## src/rtl/regfile_write_arbiter_if.sv

```systemverilog
// regfile_write_arbiter_if: writeback requests, reservations and regfile write port of the write arbiter
interface regfile_write_arbiter_if #(parameter int NUM_REQ = 2);
  logic [NUM_REQ-1:0] req_valid;
  logic [3*NUM_REQ-1:0] req_dest;
  logic [16*NUM_REQ-1:0] req_data;
  logic [NUM_REQ-1:0] req_ready;
  logic rsv_valid;
  logic [2:0] rsv_reg;
  logic rsv_ready;
  logic rf_load;
  logic [2:0] rf_dest;
  logic [15:0] rf_in;
  logic [7:0] busy;
  logic [1:0] grant_id;
  logic err_underflow;
  modport master (
    output req_valid, req_dest, req_data, rsv_valid, rsv_reg,
    input req_ready, rsv_ready, rf_load, rf_dest, rf_in, busy, grant_id, err_underflow
  );
  modport slave (
    input req_valid, req_dest, req_data, rsv_valid, rsv_reg,
    output req_ready, rsv_ready, rf_load, rf_dest, rf_in, busy, grant_id, err_underflow
  );
endinterface

```

## src/rtl/regfile_write_arbiter.sv

```systemverilog
// regfile_write_arbiter: round-robin share of the regfile write port plus pending-write scoreboard; REGFILE_WRITE_ARBITER_FIXED_PRIO_EN selects fixed priority
module regfile_write_arbiter #(
  parameter int NUM_REQ = 2,
  parameter int CNT_W = 2
) (
  input logic clk,
  input logic reset_n,
  regfile_write_arbiter_if.slave bus
);
  logic [1:0] start, g, g_lo, g_hi, grant_id;
  logic hit_lo, hit_hi, xfer, rsv_ok, rf_load, err;
  logic [NUM_REQ-1:0] ready;
  logic [2:0] sel_dest, rf_dest;
  logic [15:0] sel_data, rf_in;
  logic [7:0] inc, dec, busy;
  logic [CNT_W-1:0] pend_cnt [8];
`ifdef REGFILE_WRITE_ARBITER_FIXED_PRIO_EN
  assign start = 2'd0;
`else
  logic [1:0] rr_ptr;
  assign start = rr_ptr;
  // move the search start just past the requester that was served
  always_ff @(posedge clk)
    if (!reset_n) rr_ptr <= 2'd0;
    else if (xfer) rr_ptr <= (int'(g) == NUM_REQ - 1) ? 2'd0 : g + 2'd1;
`endif
  // first valid requester at or after start, else wrap to the lowest valid one
  always_comb begin
    g_lo = 2'd0;
    g_hi = 2'd0;
    hit_lo = 1'b0;
    hit_hi = 1'b0;
    for (int i = NUM_REQ - 1; i >= 0; i--) begin
      if (bus.req_valid[i]) begin
        g_lo = 2'(i);
        hit_lo = 1'b1;
      end
      if (bus.req_valid[i] && 2'(i) >= start) begin
        g_hi = 2'(i);
        hit_hi = 1'b1;
      end
    end
    g = hit_hi ? g_hi : g_lo;
    ready = '0;
    sel_dest = 3'd0;
    sel_data = 16'd0;
    for (int i = 0; i < NUM_REQ; i++) begin
      ready[i] = reset_n && hit_lo && g == 2'(i);
      if (g == 2'(i)) begin
        sel_dest = bus.req_dest[3*i +: 3];
        sel_data = bus.req_data[16*i +: 16];
      end
    end
  end
  assign xfer = |ready;
  assign rsv_ok = reset_n && bus.rsv_valid && pend_cnt[bus.rsv_reg] != '1;
  // registered write stage: dest/data/grant hold when idle
  always_ff @(posedge clk)
    if (!reset_n) begin
      rf_load <= 1'b0;
      rf_dest <= 3'd0;
      rf_in <= 16'd0;
      grant_id <= 2'd0;
    end else begin
      rf_load <= xfer;
      if (xfer) begin
        rf_dest <= sel_dest;
        rf_in <= sel_data;
        grant_id <= g;
      end
    end
  // per-register reservation/commit strobes and busy flags
  always_comb begin
    inc = '0;
    dec = '0;
    busy = '0;
    for (int r = 0; r < 8; r++) begin
      inc[r] = rsv_ok && bus.rsv_reg == 3'(r);
      dec[r] = rf_load && rf_dest == 3'(r);
      busy[r] = pend_cnt[r] != '0;
    end
  end
  // pending-write counters; a commit against an empty counter latches the underflow flag
  always_ff @(posedge clk)
    if (!reset_n) begin
      for (int r = 0; r < 8; r++) pend_cnt[r] <= '0;
      err <= 1'b0;
    end else
      for (int r = 0; r < 8; r++)
        if (inc[r] && !dec[r]) pend_cnt[r] <= pend_cnt[r] + CNT_W'(1);
        else if (dec[r] && !inc[r]) begin
          if (pend_cnt[r] != '0) pend_cnt[r] <= pend_cnt[r] - CNT_W'(1);
          else err <= 1'b1;
        end
  assign bus.req_ready = ready;
  assign bus.rsv_ready = rsv_ok;
  assign bus.rf_load = rf_load;
  assign bus.rf_dest = rf_dest;
  assign bus.rf_in = rf_in;
  assign bus.busy = busy;
  assign bus.grant_id = grant_id;
  assign bus.err_underflow = err;
endmodule
```

## src/flat_wrapper.sv

```systemverilog
// flat-port wrapper written by rule: the top's interface ports become plain ports
module regfile_write_arbiter_flat 
#(
  parameter int NUM_REQ = 2,
  parameter int CNT_W = 2
)
  (clk, reset_n, bus_req_valid, bus_req_dest, bus_req_data, bus_rsv_valid, bus_rsv_reg, bus_req_ready, bus_rsv_ready, bus_rf_load, bus_rf_dest, bus_rf_in, bus_busy, bus_grant_id, bus_err_underflow);
  regfile_write_arbiter_if #(.NUM_REQ(NUM_REQ)) bus_i ();
  input logic clk;
  input logic reset_n;
  input wire logic [$bits(bus_i.req_valid)-1:0] bus_req_valid;
  input wire logic [$bits(bus_i.req_dest)-1:0] bus_req_dest;
  input wire logic [$bits(bus_i.req_data)-1:0] bus_req_data;
  input wire logic [$bits(bus_i.rsv_valid)-1:0] bus_rsv_valid;
  input wire logic [$bits(bus_i.rsv_reg)-1:0] bus_rsv_reg;
  output wire logic [$bits(bus_i.req_ready)-1:0] bus_req_ready;
  output wire logic [$bits(bus_i.rsv_ready)-1:0] bus_rsv_ready;
  output wire logic [$bits(bus_i.rf_load)-1:0] bus_rf_load;
  output wire logic [$bits(bus_i.rf_dest)-1:0] bus_rf_dest;
  output wire logic [$bits(bus_i.rf_in)-1:0] bus_rf_in;
  output wire logic [$bits(bus_i.busy)-1:0] bus_busy;
  output wire logic [$bits(bus_i.grant_id)-1:0] bus_grant_id;
  output wire logic [$bits(bus_i.err_underflow)-1:0] bus_err_underflow;
  assign bus_i.req_valid = bus_req_valid;
  assign bus_i.req_dest = bus_req_dest;
  assign bus_i.req_data = bus_req_data;
  assign bus_i.rsv_valid = bus_rsv_valid;
  assign bus_i.rsv_reg = bus_rsv_reg;
  assign bus_req_ready = bus_i.req_ready;
  assign bus_rsv_ready = bus_i.rsv_ready;
  assign bus_rf_load = bus_i.rf_load;
  assign bus_rf_dest = bus_i.rf_dest;
  assign bus_rf_in = bus_i.rf_in;
  assign bus_busy = bus_i.busy;
  assign bus_grant_id = bus_i.grant_id;
  assign bus_err_underflow = bus_i.err_underflow;
  regfile_write_arbiter #(.NUM_REQ(NUM_REQ), .CNT_W(CNT_W)) u_core (.clk(clk), .reset_n(reset_n), .bus(bus_i));
endmodule
```

## config.mk

```make
export PLATFORM = asap7
export DESIGN_NAME = regfile_write_arbiter_flat
export DESIGN_NICKNAME = d
export VERILOG_FILES = /design/src/rtl/regfile_write_arbiter_if.sv /design/src/rtl/regfile_write_arbiter.sv /design/src/flat_wrapper.sv
export SDC_FILE = /design/constraint.sdc
export NUM_CORES = 1
export LEC_CHECK = 0
export BUFFER_PORTS_ARGS = -buffer_cell BUFx2_ASAP7_75t_R
export CAP_MARGIN = 20
export CORE_ASPECT_RATIO = 1.2
export CORE_MARGIN = 2
export CORE_UTILIZATION = 48
export CORNER = TC
export CTS_CLUSTER_SIZE = 25
export DETAILED_ROUTE_END_ITERATION = 16
export GPL_ROUTABILITY_DRIVEN = 0
export MAX_ROUTING_LAYER = M5
export PLACE_DENSITY = 0.75
export REMOVE_ABC_BUFFERS = 1
export SYNTH_ARGS = -nofsm -noshare
export SYNTH_HDL_FRONTEND = slang
export SYNTH_SLANG_ARGS = --single-unit
```

## constraint.sdc

```tcl
# times in ps, capacitances in fF
create_clock -name clk -period 224 [get_ports clk]
set_input_delay 33.6 -clock clk [delete_from_list [all_inputs] [get_ports clk]]
set_output_delay 33.6 -clock clk [all_outputs]
set_load 10 [all_outputs]
```

## Word level (Yosys, flattened, before mapping)

Memories as Yosys holds them, arrays and structs flattened.
Cells that the tools add are included.

- Register bits: 25
- Bits in writable memories: 16
- Input bits: 46
- Output and inout bits: 34
- Word-level logic and storage cells: 246
- Memories: 1

Memories:

| name | depth | bits a word | read ports | clocked after memory_dff | write ports | RTL line | RTL |
|---|---|---|---|---|---|---|---|
| u_core.pend_cnt | 8 | 2 | 9 | 0 | 8 | regfile_write_arbiter.sv:16 | `logic [CNT_W-1:0] pend_cnt [8];` |

- Add/sub/neg operators: 17
- $lt $le $gt $ge: 2
- Equality and inequality tests: 17
- Mux-type cells: 120
- Bitwise gates (word level): 16
- Reductions and logical operators: 67

Operators by type and width:

| operator | number |
|---|---|
| 2-to-1 mux 1 bit | 99 |
| logical AND 1 bit | 39 |
| 2-to-1 mux 2 bit | 17 |
| 2-to-1 mux 16 bit | 2 |
| == test 3 bit (second input constant) | 8 |
| adder 2 x 1 -> 2 bit (second input constant) | 8 |
| zero test 1 bit | 16 |
| bitwise OR 1 bit | 16 |
| nonzero test 2 bit | 8 |
| subtractor 2 x 1 -> 2 bit (second input constant) | 8 |
| == test 3 x 2 -> 1 bit (second input constant) | 4 |
| == test 3 x 1 -> 1 bit (second input constant) | 2 |
| zero test 3 bit | 2 |
| 2-to-1 mux 3 bit | 2 |
| >= comparator 1 x 2 -> 1 bit (first input constant) | 2 |
| adder 1 x 1 -> 2 bit (second input constant) | 1 |
| == test 2 x 1 -> 1 bit (second input constant) | 1 |
| zero test 2 bit | 1 |
| inequality test 2 bit (second input constant) | 1 |
| OR reduction 2 bit | 1 |
| == test 1 bit (second input constant) | 1 |

## Longest topological paths before layout

Gate-level depths: netlist of the first run.
An unclocked memory read counts as a cell.

- Word-level depth: 30
- Mapped depth: 6
- Mapped depth without buffers: 5

## Worst setup path after synthesis of the first run

OpenSTA, ideal clock, no wires.

- Path kind: reg-to-reg
- Start point: memory u_core.pend_cnt[2][0]
- End point: memory u_core.pend_cnt[2][0]
- Setup time: 21.2 ps
- Arrival time: 240.7 ps
- Data required time: 202.8 ps
- Setup slack: -37.9 ps
- Stages on the path, launching flop included: 6
- Path buffers: 0
- Period minus slack after synthesis: 261.9 ps
- Path through: DFFHQNx1 AND2x2 INVx1 OA211x2 OR3x1 AOI21x1

RTL lines:

| what | RTL line |
|---|---|
| start, declared | regfile_write_arbiter.sv:16 |

==> impl_metrics.csv, run 1 <==
group,metric,value,unit
drt,routed_wl,884,µm
power,p_seq_frac,0.417,
logic_synthesis,ys_async_sr_fraction,0,
logic_synthesis,yosysTopAreaCell,"DFFHQNx1",
grt,grt_pass1_vias,3047,
layout,drive_above_1_share,0.584,
clock_tree,path_clk_slew,39,ps
layout,area_delta_synth_final,41.8,%
logic_synthesis,netlist_instances,296,
power,p_int,362,µW
logic_synthesis,synth_xor_area_frac,0.0136,
logic_synthesis,synthAdderAreaFrac,0,
logic_synthesis,syn_area_per_cell,0.119,µm²
timing,timing.final.ws_setup,-67.7,ps
clock_tree,cts_buffers,5,
grt,grt_overflow,0,
critical_path,cp_max_fo,2,
layout,final_area,50.2,µm²
drt,routed.top_layer,"M5",
timing,worst_pin_slew,63.6,ps
critical_path,crit_buf_inv,1,
power,p_leak,0.0540,µW
timing,hold_violations,0,
drt,routedWlPerCell,1.78,µm
drt,vias,3106,
placement,placed_cell_area,45.7,µm²
floorplan,start_util,0.496,
drt,initialDrtViolationCount,126,
logic_synthesis,synthTopCellsByArea,"DFFHQNx1, AND2x2, AO221x1",
placement,port_buffers,78,
logic_synthesis,synthSimpleGateAreaFrac,0.350,
power,clkPwrFrac,0.262,
critical_path,critPathLaunchType,"flip-flop",
logic_synthesis,synth_compound_area_frac,0.222,
critical_path,timing.rr.start,"u_core.bus.rf_load",
clock_tree,clkSinkCount,39,
clock_tree,cts_root_buf,"BUFx2",
drt,via_per_inst,6.24,
layout,multi_input_area,21.3,µm²
worst_hold_path,min-delay-start,"bus_req_data[6]",
clock_tree,clkLatencyLatePin,55,ps
timing,setup_viol,11,
logic_synthesis,synth_cell_type_count,35,
power,swShare,0.322,
floorplan,coreArea,71.4,µm²
floorplan,dieArea,159,µm²
power,switchingPower,171,µW
floorplan,die-width,11.8,µm
timing,whs,12.4,ps
grt,grtUsageTotal,0.0863,
critical_path,path_delay_family,"simple AND/OR/NAND/NOR gates",
logic_synthesis,ys_ff_latch,39,
timing,final-max-slew-violation-count,0,
critical_path,criticalPathCategory,"reg -> out",
floorplan,fp-row-count,34,
drt,wl_m3,413,µm
timing,max_freq,3430,MHz
critical_path,crit_chain,"NOR2x2 > NAND2x1 > OA211x2 > OR3x1 > AND4x1 > BUFx6f",
status,violations,"negative setup slack",
placement,hpwl,692,µm
critical_path,crit_required,190,ps
logic_synthesis,syn-cell-area,35.4,µm²
critical_path,end_kind,"output pin",
clock_tree,htree_levels,2,
drt,drtPass1Iterations,4,
critical_path,crit_arrival,258,ps
drt,m2_length,301,µm
power,pwr-share-comb,0.321,
timing,rsz0062_at_grt,"yes",
job,drv_cap,0,
worst_hold_path,hp-class,"in -> reg",
critical_path,critPathMaxStageDelay,69,ps
status,outcome,"finished with violations",
floorplan,die_y,13.4,µm
grt,grt_pass1_wl,1370,µm
logic_synthesis,synthFlopType,"DFFHQNx1",
timing,period_share,1.30,
layout,final_net_count,476,
critical_path,cp-startpoint,"u_core.pend_cnt[3][0]",
logic_synthesis,synth_seq_area_share,0.322,
floorplan,io_pins,80,
drt,post-route-drc-count,0,
critical_path,cp_slowest_cell,"DFFHQNx1",
power,report.power.total,533,µW
clock_tree,tritoncts,"done",
clock_tree,clock_path_buffers,2,
grt,grt_max_degree,20,
drt,drt.antenna.violating_nets,0,
timing,finClkSkew,5.28,ps
timing,finalCriticalPeriod,292,ps
layout,fill_cells,396,
logic_synthesis,yosysWarnings,1,
layout,diodes,0,
layout,register_area,11.4,µm²
drt,route.m4.wl,144,µm
logic_synthesis,synth_comb_area_leader,"simple AND/OR/NAND/NOR gates",
logic_synthesis,synth.top_cell.area_share,0.322,
power,ir_drop,3.63,mV
timing,slew-limit-headroom,0.801,
power,cellPowerDensity,10600,nW/µm²
[metrics by stage]
step	setup TNS [ps]	utilization	std cells	setup WS, ps
after floorplan	-247	-	278	-37.8
after global placement	-88.7	0.640	471	-27.2
after detailed placement	-115	0.640	471	-31.2
after CTS	-117	0.686	492	-66.8
after global routing	-241	0.703	498	-74.8
final	-124	0.703	498	-67.7
[sequential cells by signal, summed over array words and instances (netlist names)]
| name | cells |
|---|---|
| u_core.bus.rf_in | 16 |
| u_core.pend_cnt | 16 |
| u_core.bus.rf_dest | 3 |
| u_core.bus.err_underflow | 1 |
| u_core.bus.grant_id | 1 |
| u_core.bus.rf_load | 1 |
| u_core.rr_ptr | 1 |
[worst register-to-register path: cells and delay by family (launching register included)]
family                 cells  stage delay (ps)
XOR/XNOR                   1               40
buffers and inverters      1               29
flip-flops                 1               65
AO/OA/AOI/OAI              1               16
AND/OR/NAND/NOR            2               74
[final cells by class]
cell class / instances / area share
Tie cell: 1 / 0.000872
Timing Repair Buffer: 145 / 0.254
Clock inverter: 1 / 0.00145
Multi-Input combinational cell: 199 / 0.424
Sequential cell: 39 / 0.227
Clock buffer: 6 / 0.0160
Tap cell: 68 / 0.0395
Inverter: 39 / 0.0369
[cell usage in the layout, fill, tap and decap left out, drive strengths merged, types with 5 or more instances in the layout]
| master | n |
|---|---|
| AO221 | 20 |
| AND2 | 48 |
| BUF | 151 |
| AND3 | 11 |
| AOI21 | 5 |
| AND4 | 11 |
| OR4 | 10 |
| OR2 | 9 |
| OA21 | 9 |
| OAI21 | 6 |
| DFFHQN | 39 |
| NAND2 | 16 |
| OA211 | 9 |
| INV | 40 |
| NOR2 | 13 |
| AO21 | 7 |
| OR3 | 9 |
[final timing paths]
| kind | cells after the start | slack, ps | to |
|---|---|---|---|
| worst max-delay path | 6 | -68 | bus_rsv_ready |
| worst min register to register | 2 | 75 | u_core.bus.rf_in[12] |
| worst max register to register | 5 | -11 | u_core.pend_cnt[5][0] |
| worst min-delay path | 3 | 12 | u_core.bus.rf_in[6] |
[what timing repair did]
action,4_1_cts,5_1_grt
setup buffers,16,7
resized for setup,45,20
endpoints found under the setup margin,27,28
hold buffers,0,0
gates cloned,0,0
pin swaps,21,9
[per-layer routing]
layer  vias up  GRT usage
M7           -          -
M6           0          -
M5           0     0.0151
M4          30     0.0570
M3         188      0.130
M2        1597      0.123
M1        1291          -
[synthesized netlist by cell type, types with 2 or more instances]
cell type	count
AND2x2	48
AND3x1	11
AND4x1	11
AND5x1	2
AO21x1	7
AO221x1	20
AO32x1	2
AOI21x1	5
BUFx2	14
BUFx3	2
BUFx6f	2
DFFHQNx1	39
INVx1	35
INVx2	3
NAND2x1	15
NOR2x1	12
NOR3x1	2
OA211x2	9
OA21x2	9
OAI21x1	6
OAI22x1	2
OR2x2	9
OR3x1	9
OR4x1	10
XOR2x2	2
[cells by family after synthesis]
group	Yosys count
AO/OA/AOI/OAI	63
XOR/XNOR	3
buffers and inverters	57
flip-flops	39
other	1
AND/OR/NAND/NOR	133
[power groups by stage]
stage | registers (µW) | clock network, µW | logic [µW]
2_1_floorplan | 234 | 0 | 102
3_3_place_gp | 232 | 0 | 155
3_5_place_dp | 232 | 0 | 156
4_1_cts | 223 | 140 | 168
5_1_grt | 223 | 146 | 178
6_report | 222 | 140 | 171
Note: power is estimated with default switching activity, not from simulation.
==> run 2, diff against run 1 <==
- RECOVER_POWER: default -> 50
==> impl_metrics.csv, run 2 (same netlist as run 1, synthesis figures left out) <==
group,metric,value,unit
power,pwr-share-comb,0.320,
layout,final_net_count,476,
layout,diodes,0,
drt,via_per_inst,6.23,
layout,register_area,11.4,µm²
layout,drive_above_1_share,0.584,
clock_tree,holdBufCountCts,0,
timing,max_freq,3430,MHz
layout,final_cell_mix,"BUFx2, BUFx3, AND2x2",
floorplan,fp-row-count,34,
timing,timing.final.ws_setup,-67.7,ps
drt,drt.antenna.violating_nets,0,
clock_tree,tritoncts,"done",
timing,whs,12.4,ps
floorplan,io_pins,80,
clock_tree,htree_levels,2,
timing,rsz0062_at_grt,"yes",
clock_tree,clkLatencyLatePin,55,ps
critical_path,r2r_slack,-11,ps
layout,mostFrequentLayoutCell,"BUFx2",
timing,hold_violations,0,
clock_tree,cts_root_buf,"BUFx2",
worst_hold_path,hp-class,"in -> reg",
critical_path,crit_chain,"NOR2x2 > NAND2x1 > OA211x2 > OR3x1 > AND4x1 > BUFx6f",
timing,final-max-slew-violation-count,0,
grt,grt_max_degree,20,
timing,slew-limit-headroom,0.801,
timing,period_share,1.30,
drt,vias,3103,
placement,placed_cell_area,45.7,µm²
drt,routedWlPerCell,1.78,µm
critical_path,crit_arrival,258,ps
power,swShare,0.322,
critical_path,path_delay_family,"simple AND/OR/NAND/NOR gates",
grt,grt_pass1_vias,3047,
clock_tree,clkSinkCount,39,
power,p_int,361,µW
clock_tree,cts_buffers,5,
status,outcome,"finished with violations",
drt,post-route-drc-count,0,
critical_path,critPathMaxStageDelay,69,ps
critical_path,crit_buf_inv,1,
floorplan,die_y,13.4,µm
placement,port_buffers,78,
drt,wl_m3,413,µm
drt,routed_wl,885,µm
clock_tree,clock_path_buffers,2,
floorplan,coreArea,71.4,µm²
drt,m2_length,302,µm
power,clkPwrFrac,0.262,
critical_path,criticalPathCategory,"reg -> out",
critical_path,end_kind,"output pin",
layout,fill_cells,393,
timing,setup_viol,11,
drt,initialDrtViolationCount,126,
layout,multi_input_area,21.3,µm²
power,switchingPower,171,µW
power,p_leak,0.0538,µW
layout,area_delta_synth_final,41.7,%
grt,grtUsageTotal,0.0863,
power,ir_drop,3.68,mV
clock_tree,path_clk_slew,39,ps
floorplan,die-width,11.8,µm
critical_path,cp_slowest_cell,"DFFHQNx1",
power,p_seq_frac,0.418,
layout,post-route-util,0.702,
drt,route.m4.wl,143,µm
timing,finalCriticalPeriod,292,ps
critical_path,critPathLaunchType,"flip-flop",
power,cellPowerDensity,10600,nW/µm²
placement,pre_cts_ws,-31.2,ps
layout,reg_top3,"u_core.bus.rf_in x16, u_core.pend_cnt x16, u_core.bus.rf_dest x3",
critical_path,cp_max_fo,2,
placement,hpwl,692,µm
drt,drtPass1Iterations,4,
grt,grt_pass1_wl,1370,µm
job,drv_cap,0,
critical_path,crit_required,190,ps
timing,finClkSkew,5.28,ps
timing,worst_pin_slew,63.5,ps
status,violations,"negative setup slack",
grt,grt_overflow,0,
layout,final_area,50.1,µm²
floorplan,dieArea,159,µm²
floorplan,start_util,0.496,
[run 2: per-stage QoR]
step                      power (µW)  std cells  setup TNS, ps
after global placement           388        471          -88.7
after global routing             546        498           -251
final                            532        498           -124
after CTS                        530        492           -117
after detailed placement         389        471           -115
after floorplan                  336        278           -247
[run 2: per-layer routing]
metal,global-route usage,share of wire
M5,0.0151,0.028
M6,-,0
M2,0.123,0.34
M3,0.130,0.47
M7,-,0
M4,0.0570,0.16
[run 2: power groups by stage]
stage	logic [µW]	clock network [µW]	registers (µW)
finish	170	140	222
global route	177	146	223
CTS	168	140	223
detailed placement	156	0	232
global placement	155	0	232
floorplan	102	0	234
[run 2: what timing repair did]
item	4_1_cts	5_1_grt
gates cloned	0	0
gates resized for setup	45	20
pin swaps	21	9
setup buffers	16	7
setup endpoints to repair	27	28
[run 2: worst paths after layout]
| kind | cells past startpoint | to | startpoint |
|---|---|---|---|
| worst max register to register | 5 | u_core.pend_cnt[5][0] | u_core.bus.rf_load |
| worst max-delay path | 6 | bus_rsv_ready | u_core.pend_cnt[3][0] |
| worst min-delay path | 3 | u_core.bus.rf_in[6] | bus_req_data[6] |
| worst min register to register | 2 | u_core.bus.rf_in[12] | u_core.bus.rf_in[12] |
[run 2: worst reg2reg max path, delay by kind of cell (launching register included)]
kind | cells | stage delay, ps
AO/OA/AOI/OAI | 1 | 16
XOR/XNOR | 1 | 40
buffers and inverters | 1 | 29
flip-flops | 1 | 65
AND/OR/NAND/NOR | 2 | 74
[run 2: area by class of cell]
class,count,area share
Clock buffer,6,0.0160
Tie cell,1,0.000873
Sequential cell,39,0.227
Tap cell,68,0.0396
Clock inverter,1,0.00145
Inverter,39,0.0370
Timing Repair Buffer,145,0.253
Multi-Input combinational cell,199,0.424
==> run 3, diff against run 2 <==
--- a/config.mk
+++ b/config.mk
@@ -19,3 +19,2 @@
 export RECOVER_POWER = 50
-export REMOVE_ABC_BUFFERS = 1
 export SYNTH_ARGS = -nofsm -noshare
--- a/constraint.sdc
+++ b/constraint.sdc
@@ -4,2 +4,2 @@
 set_output_delay 33.6 -clock clk [all_outputs]
-set_load 10 [all_outputs]
+set_load 2 [all_outputs]
==> impl_metrics.csv, run 3 (same netlist as run 1, synthesis figures left out) <==
group,metric,value,unit
floorplan,coreArea,71.4,µm²
grt,grt_max_degree,24,
timing,period_share,1.28,
clock_tree,path_clk_slew,39,ps
floorplan,die-width,11.8,µm
floorplan,dieArea,159,µm²
clock_tree,tritoncts,"done",
worst_hold_path,min_delay_worst_endpoint,"u_core.bus.rf_in[11]",
floorplan,start_util,0.496,
layout,final_net_count,466,
critical_path,path_delay_family,"simple AND/OR/NAND/NOR gates",
grt,grt_use_m3,0.124,
status,violations,"negative setup slack",
grt,gr-usage-m2,0.124,
critical_path,r2r-end,"u_core.bus.err_underflow",
drt,via_per_inst,6.30,
layout,reg_top3,"u_core.bus.rf_in x16, u_core.pend_cnt x16, u_core.bus.rf_dest x3",
placement,port_buffers,78,
drt,vias,3080,
worst_hold_path,min-delay-start,"bus_req_data[11]",
timing,rsz0062_at_grt,"yes",
worst_hold_path,hold_path_depth,3,
floorplan,io_pins,80,
critical_path,critPathMaxStageDelay,66,ps
critical_path,crit_required,190,ps
timing,timing.final.ws_setup,-63.3,ps
critical_path,crit_chain,"OR3x1 > OA211x2 > OR3x1 > AND4x1 > BUFx3",
drt,initialDrtViolationCount,115,
layout,post-route-util,0.676,
logic_synthesis,synth_fp_nets,342,
clock_tree,holdBufCountCts,0,
critical_path,r2r_slack,-16,ps
grt,m4_usage,0.0535,
drt,routedWlPerCell,1.75,µm
worst_hold_path,hp-class,"in -> reg",
timing,setup_viol,16,
critical_path,cpMostUsedCell,"OR3x1",
timing,tns,-192,ps
critical_path,crit_buf_inv,1,
placement,hpwl,676,µm
critical_path,critPathLaunchType,"flip-flop",
drt,drt.antenna.violating_nets,0,
layout,drive_above_1_share,0.558,
timing,final-max-slew-violation-count,0,
critical_path,criticalPathCategory,"reg -> out",
clock_tree,cts_buffers,5,
critical_path,cp_max_fo,3,
power,p_leak,0.0499,µW
critical_path,timing.rr.start,"u_core.bus.rf_dest[0]",
placement,pre_cts_ws,-11.0,ps
grt,grt_pass1_vias,3057,
clock_tree,clkSinkCount,39,
job,drv_cap,0,
layout,final_cell_mix,"BUFx2, BUFx3, AND2x2",
timing,worst_pin_slew,67.8,ps
floorplan,die_y,13.4,µm
drt,routed_wl,858,µm
timing,slew-limit-headroom,0.788,
drt,drtPass1Iterations,4,
grt,grt_overflow,0,
clock_tree,htree_levels,2,
layout,diodes,0,
grt,grt_pass1_wl,1350,µm
grt,grt-busiest-layer,"M3",
drt,post-route-drc-count,0,
layout,mostFrequentLayoutCell,"BUFx2",
power,cellPowerDensity,9370,nW/µm²
power,ir_drop,2.58,mV
grt,grtUsageTotal,0.0849,
timing,finClkSkew,5.21,ps
critical_path,r2r_cells,5,
clock_tree,clock_path_buffers,2,
clock_tree,cts_root_buf,"BUFx2",
critical_path,crit_arrival,254,ps
critical_path,end_kind,"output pin",
critical_path,cp_slowest_cell,"DFFHQNx1",
timing,max_freq,3480,MHz
status,outcome,"finished with violations",
layout,area_delta_synth_final,36.4,%
floorplan,fp-row-count,34,
critical_path,path_depth,5,
timing,finalCriticalPeriod,287,ps
clock_tree,clkLatencyLatePin,54,ps
timing,hold_violations,0,
==> run 3: power breakdown <==
group | internal, µW | switching [µW]
Combinational | 68.8 | 56.3
Clock | 30.9 | 72.3
Sequential | 217 | 6.41
==> run 3: worst max-delay path by stage <==
stage | from | endpoint | slack (ps)
floorplan | u_core.pend_cnt[2][0] | bus_rsv_ready | -9
global placement | reset_n | u_core.bus.err_underflow | -8
detailed placement | u_core.bus.rf_dest[0] | u_core.bus.err_underflow | -11
CTS | u_core.pend_cnt[6][0] | bus_rsv_ready | -67
global route | u_core.pend_cnt[6][0] | bus_rsv_ready | -72
finish | u_core.pend_cnt[6][0] | bus_rsv_ready | -63
==> run 3: stage by stage <==
stage                     hold slack (ps)  cell area [µm²]  instances  power [µW]
final                                12.2             48.3        489         452
after CTS                            11.2             47.4        483         453
after floorplan                      61.9             35.4        296         310
after global placement               73.2             45.5        467         350
after global routing                 7.74             48.3        489         466
after detailed placement             72.8             45.5        467         352
==> run 3: tightest hold or removal path: cells and delay by family <==
kind / cells / cell delay (ps)
AND/OR/NAND/NOR: 1 / 18
AO/OA/AOI/OAI: 1 / 22
buffers and inverters: 1 / 15
==> run 3: timing repair <==
action | 4_1_cts | 5_1_grt
gates cloned | 1 | 0
setup buffers | 9 | 9
gates resized for setup | 25 | 8
setup endpoints to repair | 18 | 40
pin swaps | 11 | 10
==> run 3: final cells by class <==
| type | instances | area [µm²] |
|---|---|---|
| timing repair buffer | 135 | 11.5 |
| inverter | 39 | 1.84 |
| clock inverter | 2 | 0.146 |
| clock buffer | 6 | 0.437 |
| sequential | 39 | 11.4 |
| tie | 1 | 0.0437 |
| multi-input combinational | 199 | 21.0 |
| tap | 68 | 1.98 |
| fill | 402 | 23.1 |
==> run 3: routing by layer <==
| layer | vias to the layer above | wire length, µm |
|---|---|---|
| M4 | 33 | 131 |
| M2 | 1624 | 310 |
| M5 | 0 | 34 |
| M6 | 0 | 0 |
| M1 | 1272 | - |
| M7 | - | 0 |
| M3 | 151 | 381 |
